### src/rtl/ans_window_acc.sv
// Windowed accumulator for the three signed 4-bit ans channels.
// Each window reports per-channel saturating sums and sticky overflow flags with a one-cycle out_valid pulse.
module ans_window_acc #(
    parameter int unsigned WINDOW = 4,
    parameter int unsigned ACC_W  = 8,
    parameter int unsigned CNT_W  = 4
) (
    input  logic             clk,
    input  logic             reset,
    input  logic             in_valid,
    input  logic [3:0]       ans1,
    input  logic [3:0]       ans2,
    input  logic [3:0]       ans3,
    input  logic             flush,
    output logic             out_valid,
    output logic [ACC_W-1:0] sum1,
    output logic [ACC_W-1:0] sum2,
    output logic [ACC_W-1:0] sum3,
    output logic [2:0]       ovf,
    output logic [CNT_W-1:0] cnt,
    output logic             busy
);

    localparam int unsigned N_CH = 3;

    typedef enum logic {
        IDLE  = 1'b0,
        ACCUM = 1'b1
    } state_t;

    state_t           state_q, state_d;
    logic [CNT_W-1:0] cnt_q, cnt_d, cnt_inc;
    logic [ACC_W-1:0] acc_q [N_CH];
    logic [ACC_W-1:0] acc_d [N_CH];
    logic [ACC_W-1:0] acc_nxt [N_CH];
    logic [ACC_W-1:0] sum_q [N_CH];
    logic [ACC_W-1:0] sum_d [N_CH];
    logic [2:0]       sticky_q, sticky_d, sticky_nxt;
    logic [2:0]       ovf_q, ovf_d;
    logic             out_valid_q, out_valid_d;
    logic             busy_q, busy_d;
    logic [3:0]       ans_in [N_CH];
    logic             window_full, flush_close;

    // Signed add of a 4-bit sample into the accumulator; returns {saturated, clamped result}.
    function automatic logic [ACC_W:0] sat_add(input logic [ACC_W-1:0] acc, input logic [3:0] x);
        logic [ACC_W:0]   wide;
        logic [ACC_W-1:0] res;
        logic             sat;
        wide = {acc[ACC_W-1], acc} + {{(ACC_W-3){x[3]}}, x};
        sat  = wide[ACC_W] != wide[ACC_W-1];
        res  = wide[ACC_W-1:0];
        if (sat) begin
            res = wide[ACC_W] ? {1'b1, {(ACC_W-1){1'b0}}} : {1'b0, {(ACC_W-1){1'b1}}};
        end
        return {sat, res};
    endfunction

    always_comb begin
        ans_in[0] = ans1;
        ans_in[1] = ans2;
        ans_in[2] = ans3;
    end

    // Per-channel candidate accumulator and sticky flags including this cycle's sample.
    always_comb begin
        sticky_nxt = sticky_q;
        for (int i = 0; i < N_CH; i++) begin
            logic [ACC_W:0] add_r;
            add_r      = sat_add(acc_q[i], ans_in[i]);
            acc_nxt[i] = acc_q[i];
            if (in_valid) begin
                acc_nxt[i]    = add_r[ACC_W-1:0];
                sticky_nxt[i] = sticky_q[i] | add_r[ACC_W];
            end
        end
    end

    // Window control: completion on the WINDOW-th accept or on flush of a non-empty window.
    always_comb begin
        state_d     = state_q;
        cnt_d       = cnt_q;
        acc_d       = acc_q;
        sticky_d    = sticky_q;
        sum_d       = sum_q;
        ovf_d       = ovf_q;
        out_valid_d = 1'b0;

        cnt_inc     = cnt_q + CNT_W'(in_valid);
        window_full = in_valid && (cnt_inc == CNT_W'(WINDOW));
        flush_close = flush && ((state_q == ACCUM) || in_valid);

        if (window_full || flush_close) begin
            sum_d       = acc_nxt;
            ovf_d       = sticky_nxt;
            out_valid_d = 1'b1;
            acc_d       = '{default: '0};
            sticky_d    = '0;
            cnt_d       = '0;
            state_d     = IDLE;
        end else begin
            acc_d    = acc_nxt;
            sticky_d = sticky_nxt;
            cnt_d    = cnt_inc;
            if (in_valid) begin
                state_d = ACCUM;
            end
        end

        busy_d = (state_d == ACCUM);
    end

    always_ff @(posedge clk) begin
        if (reset) begin
            state_q     <= IDLE;
            cnt_q       <= '0;
            acc_q       <= '{default: '0};
            sticky_q    <= '0;
            sum_q       <= '{default: '0};
            ovf_q       <= '0;
            out_valid_q <= 1'b0;
            busy_q      <= 1'b0;
        end else begin
            state_q     <= state_d;
            cnt_q       <= cnt_d;
            acc_q       <= acc_d;
            sticky_q    <= sticky_d;
            sum_q       <= sum_d;
            ovf_q       <= ovf_d;
            out_valid_q <= out_valid_d;
            busy_q      <= busy_d;
        end
    end

    assign out_valid = out_valid_q;
    assign sum1      = sum_q[0];
    assign sum2      = sum_q[1];
    assign sum3      = sum_q[2];
    assign ovf       = ovf_q;
    assign cnt       = cnt_q;
    assign busy      = busy_q;

endmodule
### config.mk
export PLATFORM = asap7
export DESIGN_NAME = ans_window_acc
export DESIGN_NICKNAME = d
export VERILOG_FILES = /design/src/rtl/ans_window_acc.sv
export SDC_FILE = /design/constraint.sdc
export NUM_CORES = 1
export LEC_CHECK = 0
export BUFFER_PORTS_ARGS = -buffer_cell BUFx3_ASAP7_75t_R
export CAP_MARGIN = 20
export CORE_MARGIN = 1
export CORE_UTILIZATION = 45
export CORNER = BC
export CTS_CLUSTER_SIZE = 25
export DETAILED_ROUTE_END_ITERATION = 12
export GPL_TIMING_DRIVEN = 0
export PLACE_DENSITY = 0.66
export SETUP_SLACK_MARGIN = 50.0
export SLEW_MARGIN = 20
export SYNTH_ARGS = -nofsm -noshare
export SYNTH_HDL_FRONTEND = slang
export SYNTH_SLANG_ARGS = --single-unit
### constraint.sdc
# times in ps, capacitances in fF
create_clock -name clk -period 515 [get_ports clk]
set_input_delay 103 -clock clk [delete_from_list [all_inputs] [get_ports clk]]
set_output_delay 103 -clock clk [all_outputs]
set_load 2 [all_outputs]
# Yosys cells after proc, flatten, opt, wreduce, memory -nomap -nowiden
# Index checks and enable logic that the tools add are counted.
# classes
n_addsub,4
bitwise,3
n_eq_ne,4
reduce_logical,5
muxes,14
# ops
cell,count
2-to-1 mux 8 bit,9
adder 8 x 4 -> 9 bit,3
2-to-1 mux 1 bit,5
adder 4 x 1 -> 4 bit,1
"equality test 4 x 3 -> 1 bit, second input constant",1
!= test 1 bit,3
OR 1 bit,3
logical AND 1 bit,2
logical OR 1 bit,2
OR reduction 2 bit,1
# totals
register_bits,60
wordCells,41
inputBits,16
output_inout_bits,33

# Depth between registers and ports, before layout
# Gate-level depths: netlist (run 1).
# depth
word_depth,5
ltp_mapped,15
mapped_depth_nobuf,13

# Worst setup path before layout (run 1)
# OpenSTA, ideal clock, no wires.
# synth_timing
path_kind,input to register
start,in ans2[2]
end,"reg sum_q, in the netlist sum2[3]"
setup_slack_ps,88.3
stages,13
arrival_time_ps,413.4
required_ps,501.7
setup_ps,13.3
n_path_buf,0
cell_sequence,INVx1 AO22x1 OA21x2 OR4x1 AO21x1 OAI21x1 FAx1 OA21x2 OA211x2 OAI21x1 AND5x1 OAI22x1 OAI22x1
# synth_between
elab_chain_len,4
word_cells_on_any_way,5
classes_between,add/sub (1); eq/ne (1); mux (3)
# synth_rtl
element,line,text
from (decl),12,"input logic [3:0] ans2,"
adder 8 x 4 -> 9 bit *,50,"wide = {acc[ACC_W-1], acc} + {{(ACC_W-3){x[3]}}, x};"
2-to-1 mux 8 bit / != test 1 bit (equally long branches),"54, 51",
2-to-1 mux 8 bit *,53,if (sat) begin
2-to-1 mux 8 bit *,72,if (in_valid) begin
to (signal assigned),128,sum_q <= sum_d;
to (decl),36,logic [ACC_W-1:0] sum_q [N_CH];
# Mark *: on every way between the ends. The rest lies on a longest branch, timed or not.
# A chain may end at the register's enable or synchronous reset.

# Final worst setup path (run 1)
# Ends and elaborated chain as after synthesis.

==> results of run 1 <==
-- per-layer routing --
metal  wire, um  vias to the layer above  GRT usage
M1            -                     1687          -
M2          469                     2327      0.190
M3          559                      220      0.161
M4           93                       41     0.0236
M5           32                        0     0.0252
M6            0                        0          0
M7            0                        -          0
-- how the worst max path moves through the flow --
| stage | cells after the start | start | slack, ps | to |
|---|---|---|---|---|
| 6_report | 14 | ans2[2] | 92 | sum2[3] |
| 5_1_grt | 14 | ans2[2] | 81 | sum2[3] |
| 4_1_cts | 14 | ans2[2] | 94 | sum2[3] |
| 3_5_place_dp | 14 | ans2[2] | 47 | sum2[3] |
| 3_3_place_gp | 14 | ans2[2] | 48 | sum2[3] |
| 2_1_floorplan | 13 | ans2[2] | 88 | sum2[3] |
-- cells in the final DEF (no fill, tap or decap), types with 2 or more instances in the layout --
| master | netlist | layout |
|---|---|---|
| NOR2x1 | 27 | 27 |
| OR5x1 | 3 | 3 |
| OR3x1 | 10 | 10 |
| FAx1 | 6 | 6 |
| XOR2x2 | 2 | 2 |
| NAND2x1 | 24 | 24 |
| AND4x1 | 8 | 8 |
| BUFx4 | 0 | 9 |
| AOI21x1 | 7 | 7 |
| OAI22x1 | 27 | 27 |
| AND5x1 | 6 | 6 |
| OA21x2 | 17 | 17 |
| OAI21x1 | 20 | 20 |
| AO32x1 | 3 | 3 |
| DFFHQNx1 | 60 | 60 |
| AND2x2 | 14 | 14 |
| OR4x1 | 22 | 22 |
| BUFx3 | 5 | 49 |
| BUFx12f | 4 | 4 |
| XNOR2x2 | 12 | 12 |
| BUFx2 | 20 | 22 |
| AND3x1 | 20 | 20 |
| AO21x1 | 23 | 23 |
| INVx2 | 5 | 5 |
| INVx1 | 62 | 62 |
| AO22x1 | 3 | 3 |
| NOR2x2 | 5 | 5 |
| OA211x2 | 23 | 23 |
| OR2x2 | 6 | 6 |
| INVx3 | 1 | 3 |
| AOI22x1 | 3 | 3 |
| BUFx6f | 2 | 2 |
-- power by group through the flow --
stage | Combinational, mW | Clock (mW) | Sequential (mW)
floorplan | 0.207 | 0 | 0.225
global placement | 0.242 | 0 | 0.226
detailed placement | 0.243 | 0 | 0.226
CTS | 0.244 | 0.161 | 0.220
global route | 0.254 | 0.167 | 0.221
finish | 0.244 | 0.160 | 0.220
-- logic make-up after synthesis --
logic type,count (synthesis),share of synthesized area
AND/OR/NAND/NOR,149,0.251
flip-flops,60,0.309
AO/OA/AOI/OAI,128,0.265
adder cells (fa/ha/maj),7,0.0239
buffers and inverters,99,0.111
XOR/XNOR,14,0.0396
-- final cells by class --
type                    count  share of cell area
inverters                  68              0.0474
multi-input cells         298               0.507
clock buffers              14              0.0285
well taps                  82              0.0368
plain buffers              31              0.0498
flip-flops and latches     60               0.269
clock inverters             2             0.00225
repair buffers             44              0.0593
-- worst max-delay path: stages --
cell and delay, ps:
BUFx3 14, INVx1 14, AO22x1 27, OA21x2 22, OR4x1 26, AO21x1 17, OAI21x1 8, FAx1 92
OA21x2 38, OA211x2 28, OAI21x1 6, AND5x1 32, OAI22x1 13, OAI22x1 14
-- sequential cells by signal, summed over array words and instances (netlist names) --
name       cells
sum2           8
busy           1
acc_q         24
sum3           8
cnt            4
ovf            3
sum1           8
sticky_q       3
out_valid      1
-- cell usage after synthesis (6+ instances only) --
library cell | number | area, um^2
OA21x2 | 17 | 1.74
OR2x2 | 6 | 0.525
AND5x1 | 6 | 0.700
AO21x1 | 23 | 2.01
FAx1 | 6 | 1.22
AND3x1 | 20 | 1.75
NOR2x1 | 27 | 2.36
OAI21x1 | 20 | 2.33
BUFx2 | 20 | 1.46
INVx1 | 62 | 2.71
AND4x1 | 8 | 0.816
NAND2x1 | 24 | 2.10
OA211x2 | 23 | 2.68
OR3x1 | 10 | 0.875
DFFHQNx1 | 60 | 17.5
XNOR2x2 | 12 | 1.92
AND2x2 | 14 | 1.22
OR4x1 | 22 | 2.25
OAI22x1 | 27 | 3.94
AOI21x1 | 7 | 0.816
-- metrics by stage --
step	util	instance area (um^2)	worst slack, ps	instances
2_1_floorplan	-	56.7	88.3	457
3_3_place_gp	0.509	62.9	48.3	583
3_5_place_dp	0.509	62.9	46.7	583
4_1_cts	0.525	64.9	94.3	599
5_1_grt	0.525	64.9	81.5	599
6_report	0.525	64.9	91.6	599
==> flow_summary.toml, run 1 <==
[sta]
final.setup.tns_ps = 0
hold_violations = 0
finalClockSkew_ps = 2.70
maxSlewHeadroom = 0.629
tightestPinTransition_ps = 119
setup_viol = 0
grt_setup_unrepaired = "no"
fin_hold_ws_ps = 35.3
finalCritPeriodShare = 0.822
fmax_mhz = 2360
report.final.slew_viol_count = 0
finalCriticalPeriod_ps = 423

[power_and_ir_drop]
switchingPower_mw = 0.212
irDropWorstVdd_uv = 4190
clock_power_share = 0.256
power.share.sequential = 0.353
p_per_area_nw_per_um2 = 9610
pwr-share-comb = 0.391
p_int_mw = 0.412
finalPower_mw = 0.624
leakagePower_nw = 40.7
netSwitchingFraction = 0.340

[clock_network]
clock_latency_ps = 46
cts_buffers = 9
cts_max_level = 3
cts_tree = "built"
clkSlewWorstSetupHoldPaths_ps = 15
hold_buffers = 0
root_buffer = "BUFx4"
post_cts_resized = 0
cts.sinks = 60
cts_buffer_depth = 2
cts_setup_buffers = 0

[worst_setup_path]
cp_max_fo = 6
cp-end-kind = "register"
crit_arrival_ps = 456
rrSetupSlack_ps = 120
cp.required_ps = 548
start_kind = "input pin"
reg2reg_to = "sum2[3]"
timing_worst_setup_path_type = "in2reg"
worstRegToRegCells = 13
timing.rr.start = "acc_q[9]"

[detailed_routing]
drt-initial-drc-count = 92
vias = 4275
viasPerCell = 7.14
antenna_left = 0
drc = 0
wire_per_inst_um = 1.93
wl_um = 1150
drtPass1Iterations = 3

[synth]
async_reset_ff_frac = 0
syn_area_um2 = 56.7
avgSynthCellArea_um2 = 0.124
syn-num-nets = 479
synth_cells = 457
ys.flop_type = "DFFHQNx1"
ys_types = 38
ys_warn_count = 1
ys_ff_latch = 60
yosysSeqAreaShare = 0.309

[worst_hold_path]
holdPathEnd = "sum3[2]"
hold_depth = 1
hp-start = "sum3[2]"
hold_path_class = "reg2reg"

[placement]
portBuffers = 44
place.gp.congestion = 0.522
hpwl_um = 864

[cells_and_area]
fill_cells = 659
drive_above_1_share = 0.350
syn2layout_area_growth_pct = 14.5
antenna_cells = 0
multi_input_area_um2 = 32.9
layout.nets = 534
register_area_um2 = 17.5

[global_route]
grt_max_degree = 11
grt_pass1_vias = 3951
grtUsageTotal = 0.0817
grt_pass1_wl_um = 1850
grt.overflow.total = 0

[job]
maxCapViolations = 0

[run_status]
outcome = "finished clean"

[floorplan]
start_util = 0.458
die_h_um = 13.2
die_w_um = 13.2
die_area_um2 = 175
rows = 41
ioPinCount = 49
core_area_um2 = 124
Note: power is estimated with default switching activity, not from simulation.
==> inputs of run 2 (changes only) <==
--- a/config.mk
+++ b/config.mk
@@ -13,7 +13,7 @@
 export CTS_CLUSTER_SIZE = 25
 export DETAILED_ROUTE_END_ITERATION = 12
 export GPL_TIMING_DRIVEN = 0
-export PLACE_DENSITY = 0.66
+export PLACE_DENSITY = 0.68
 export SETUP_SLACK_MARGIN = 50.0
 export SLEW_MARGIN = 20
 export SYNTH_ARGS = -nofsm -noshare
==> constraint.sdc (replaced) <==
# times in ps, capacitances in fF
create_clock -name clk -period 360 [get_ports clk]
set_input_delay 72 -clock clk [delete_from_list [all_inputs] [get_ports clk]]
set_output_delay 72 -clock clk [all_outputs]
set_load 2 [all_outputs]
==> run 2 against run 1 <==
Die area unchanged. Flip-flop and latch count unchanged. Critical endpoint is now sum3[3]. Routed wire length increased by 4.0%.
==> flow_summary.toml, run 2 (synthesized netlist as in run 1, its figures left out) <==
[worst_setup_path]
start_kind = "input pin"
cp.required_ps = 393
cp-end-kind = "register"
cp_max_fo = 7
timing_worst_setup_path_type = "in2reg"
crit_arrival_ps = 353

[clock_network]
clock_latency_ps = 47
cts_max_level = 3
hold_buffers = 0
cts.sinks = 60
cts_buffer_depth = 2
clkSlewWorstSetupHoldPaths_ps = 18
cts_tree = "built"
cts_buffers = 9
root_buffer = "BUFx4"

[detailed_routing]
vias = 4513
wire_per_inst_um = 1.89
wl_m3_um = 595
m2_length_um = 497
wl_um = 1200
viasPerCell = 7.10
route.m4.wl_um = 83
antenna_left = 0
drt-initial-drc-count = 83
drtPass1Iterations = 4
drc = 0

[placement]
dp.cells = 583
place.gp.congestion = 0.541
portBuffers = 44
hpwl_um = 871
dpl_cell_area_um2 = 63.5

[sta]
finalCritPeriodShare = 0.887
grt_setup_unrepaired = "yes"
maxSlewHeadroom = 0.837
finalClockSkew_ps = 3.52
report.final.slew_viol_count = 0
hold_violations = 0
tightestPinTransition_ps = 52.3
setup_viol = 0
finalCriticalPeriod_ps = 319
fmax_mhz = 3130

[cells_and_area]
largest-register = "acc_q"
final_cell_mix = "85 x BUFx3, 60 x DFFHQNx1, 49 x INVx1"
layout.nets = 571
drive_above_1_share = 0.430
largest_reg_flops = 24
layout_commonest_cell = "BUFx3"
final_cells = 636
antenna_cells = 0
final_cell_area_um2 = 69.9
syn2layout_area_growth_pct = 23.3
fill_cells = 674

[floorplan]
die_w_um = 13.2
die_area_um2 = 175
rows = 41
ioPinCount = 49
core_area_um2 = 124
start_util = 0.458
die_h_um = 13.2

[power_and_ir_drop]
finalPower_mw = 1.01
leakagePower_nw = 46.2
p_per_area_nw_per_um2 = 14400
irDropWorstVdd_uv = 7240

[global_route]
grtUsageTotal = 0.0851
grt.overflow.total = 0
grt_pass1_wl_um = 1960
grt_max_degree = 13
grt_pass1_vias = 4126

[job]
maxCapViolations = 0

[run_status]
outcome = "finished clean"

[worst_hold_path]
hold_path_class = "reg2reg"
## run 2: metal layers
layer  part of all wire  track usage  vias up
M3                 0.50        0.174      225
M2                 0.41        0.200     2493
M7                    0            0        -
M4                0.069       0.0223       34
M6                    0            0        0
M5                0.019       0.0189        0
M1                    -            -     1761
## run 2: cell type report
| class | instances | area (um^2) | area share |
|---|---|---|---|
| Buffer | 31 | 3.46 | 0.0494 |
| Clock buffer | 13 | 2.26 | 0.0323 |
| Tap cell | 82 | 2.39 | 0.0342 |
| Timing Repair Buffer | 81 | 7.14 | 0.102 |
| Clock inverter | 3 | 0.335 | 0.00480 |
| Inverter | 68 | 3.67 | 0.0525 |
| Multi-Input combinational cell | 298 | 33.2 | 0.474 |
| Sequential cell | 60 | 17.5 | 0.250 |
## run 2: metrics by stage
step / TNS [ps] / hold WS, ps / worst slack (ps) / utilization
2_1_floorplan: -44.6 / 34.4 / -18.4 / -
3_3_place_gp: -677 / 35.4 / -72.7 / 0.513
3_5_place_dp: -611 / 35.4 / -68.1 / 0.513
4_1_cts: 0 / 35.8 / 42.1 / 0.559
5_1_grt: 0 / 36.2 / 33.2 / 0.565
6_report: 0 / 35.6 / 40.5 / 0.565
## run 2: path summary, 6_finish.rpt
kind,slack [ps],startpoint,end,cells past startpoint
worst max register to register,42,acc_q[2],sum3[3],14
worst max-delay path,41,ans3[2],sum3[3],15
worst min register to register,36,sum3[1],sum3[1],1
worst min-delay path,36,sum3[1],sum3[1],1
## run 2: timing repair
item | in CTS | in global routing
resized for setup | 11 | 5
hold endpoints to repair | 0 | 0
setup buffers | 30 | 7
setup endpoints to repair | 28 | 17
pin swaps | 25 | 14
## run 2: critical path: stages
cell and delay, ps:
BUFx3 20, INVx11 7, AO22x2 21, OA21x2 20, OR4x1 23, AO21x1 18, OAI21x1 9, FAx1 32
BUFx3 20, OA21x2 18, OA211x2 27, OAI21x1 6, AND5x1 29, OAI22x1 13, OAI22x1 13
## run 2: power by group
group / internal [mW] / switching, mW / total [mW]
Combinational: 0.207 / 0.200 / 0.406
Clock: 0.178 / 0.110 / 0.287
Sequential: 0.292 / 0.0228 / 0.315
Total: 0.676 / 0.332 / 1.01
==> inputs of run 3 (changes only) <==
--- a/config.mk
+++ b/config.mk
@@ -15,7 +15,7 @@
 export GPL_TIMING_DRIVEN = 0
 export PLACE_DENSITY = 0.68
 export SETUP_SLACK_MARGIN = 50.0
-export SLEW_MARGIN = 20
+export SLEW_MARGIN = 15
 export SYNTH_ARGS = -nofsm -noshare
 export SYNTH_HDL_FRONTEND = slang
 export SYNTH_SLANG_ARGS = --single-unit
==> constraint.sdc (replaced) <==
# times in ps, capacitances in fF
create_clock -name clk -period 360 [get_ports clk]
set_input_delay 54 -clock clk [delete_from_list [all_inputs] [get_ports clk]]
set_output_delay 54 -clock clk [all_outputs]
set_load 2 [all_outputs]
==> run 3 against run 2 <==
Critical endpoint is now sum1[3]. Critical path depth is 1 lower. Routed wire length grew 2.2%. Highest routed layer unchanged. Clock power fell by 31%. Utilization decreased by 0.48 points. Combinational power up 2%. Sequential share of layout area rose by 0.22 points. Hold slack got worse by 0.17 ps.
==> flow_summary.toml, run 3 (synthesized netlist as in run 1, its figures left out) <==
[worst_setup_path]
worstRegToRegCells = 14
cp.required_ps = 393
reg2reg_to = "sum1[3]"
crit_path_top_delay_cell = "DFFHQNx1"
crit_arrival_ps = 358
cp_slowest_stage_delay_ps = 43
timing_worst_setup_path_type = "reg2reg"
cp_cell_sequence = "BUFx3 -> AO22x2 -> OA21x2 -> OR4x1 -> AO21x1 -> OAI21x1 -> FAx1 -> BUFx3 -> OA21x2 -> OA211x2 -> OAI21x1 -> AND5x1 -> OAI22x1 -> OAI22x1"
timing.rr.start = "acc_q[17]"
cp_max_fo = 4
cp-end-kind = "register"
path_delay_family = "compound AO/OA/AOI/OAI gates"
start_kind = "register"
crit_buf_inv = 2
rrSetupSlack_ps = 35

[clock_network]
root_buffer = "BUFx4"
cts_buffers = 9
hold_buffers = 0
cts.sinks = 60
cts_tree = "built"
cts_buffer_depth = 2
clkSlewWorstSetupHoldPaths_ps = 15
clock_latency_ps = 46
cts_max_level = 3

[worst_hold_path]
hold_depth = 1
hp-start = "sum1[3]"
hold_path_class = "reg2reg"
holdPathEnd = "sum1[3]"

[detailed_routing]
drc = 0
vias = 4469
viasPerCell = 6.95
drt-initial-drc-count = 63
wl_um = 1230
antenna_left = 0
wire_per_inst_um = 1.91
drtPass1Iterations = 4

[floorplan]
start_util = 0.458
die_w_um = 13.2
die_area_um2 = 175
die_h_um = 13.2
ioPinCount = 49
core_area_um2 = 124
rows = 41

[cells_and_area]
drive_above_1_share = 0.439
register_area_um2 = 17.5
multi_input_area_um2 = 33.2
syn2layout_area_growth_pct = 22.3
layout_commonest_cell = "BUFx3"
layout.nets = 578
final_cell_mix = "93 x BUFx3, 60 x DFFHQNx1, 49 x INVx1"
largest_reg_flops = 24
antenna_cells = 0
fill_cells = 722
fin_util = 0.560
largest-register = "acc_q"

[global_route]
use_m2 = 0.193
grt_pass1_wl_um = 1930
grt_max_degree = 11
m3_usage = 0.175
grtUsageTotal = 0.0844
m4_usage = 0.0173
grt_pass1_vias = 4165
busiest_layer = "M2"
grt.overflow.total = 0

[power_and_ir_drop]
irDropWorstVdd_uv = 5720
p_per_area_nw_per_um2 = 13300
leakagePower_nw = 45.4

[job]
maxCapViolations = 0

[placement]
pre_cts_ws_ps = -52.7
hpwl_um = 870
portBuffers = 44
place.gp.congestion = 0.549

[sta]
report.final.slew_viol_count = 0
grt_setup_unrepaired = "yes"
maxSlewHeadroom = 0.840
finalClockSkew_ps = 2.94
setup_viol = 0
fin_hold_ws_ps = 35.4
fmax_mhz = 3080
hold_violations = 0
finalWorstSetupSlack_ps = 35.4
finalCriticalPeriod_ps = 325
finalCritPeriodShare = 0.902
tightestPinTransition_ps = 51.2

[run_status]
outcome = "finished clean"
[run 3: cell types whose count changed in the layout (fill, tap and decap cells not counted), sizes merged]
| cell | change |
|---|---|
| BUF | +7 |
[run 3: how the worst max path moves through the flow]
stage | slack [ps] | cells after the start | to | startpoint
final | 35 | 14 | sum1[3] | acc_q[17]
after global routing | 27 | 14 | sum1[3] | acc_q[17]
after CTS | 35 | 14 | sum1[3] | acc_q[17]
after detailed placement | -53 | 13 | sum2[3] | ans2[2]
after global placement | -52 | 13 | sum2[3] | ans2[2]
after floorplan | -2 | 13 | sum2[3] | acc_q[8]
[run 3: where the power goes]
part	switching (mW)	internal (mW)	total [mW]
clock	0.0981	0.0991	0.197
combinational	0.201	0.212	0.413
sequential	0.0225	0.293	0.315
[run 3: layer usage]
metal  up-vias  wire length (um)
M2        2426               482
M7           -                 0
M5           0                34
M4          46                85
M1        1775                 -
M3         222               623
M6           0                 0
[run 3: repair_timing]
action                                  4_1_cts  5_1_grt
pin swaps                                    31       19
gates resized for setup                      10        5
endpoints found under the setup margin       26       21
setup buffers                                37        7
[run 3: worst reg2reg max path: stages, from the launching register on]
cell	delay, ps
DFFHQNx1	43
BUFx3	18
AO22x2	20
OA21x2	20
OR4x1	23
AO21x1	17
OAI21x1	9
FAx1	33
BUFx3	20
OA21x2	19
OA211x2	29
OAI21x1	6
AND5x1	30
OAI22x1	13
OAI22x1	13
[run 3: layout make-up]
| cell class | instances | area share |
|---|---|---|
| Timing Repair Buffer | 88 | 0.112 |
| Clock buffer | 13 | 0.0210 |
| Multi-Input combinational cell | 298 | 0.479 |
| Inverter | 68 | 0.0494 |
| Tap cell | 82 | 0.0345 |
| Sequential cell | 60 | 0.252 |
| Clock inverter | 3 | 0.00315 |
| Buffer | 31 | 0.0490 |
[run 3: metrics by stage]
step	total power [mW]	setup TNS (ps)	area (um^2)	instances
after floorplan	0.621	-1.62	57.1	457
after global placement	0.673	-320	63.3	583
after detailed placement	0.676	-331	63.3	583
after CTS	0.915	0	68.6	636
after global routing	0.952	0	69.3	643
final	0.925	0	69.3	643
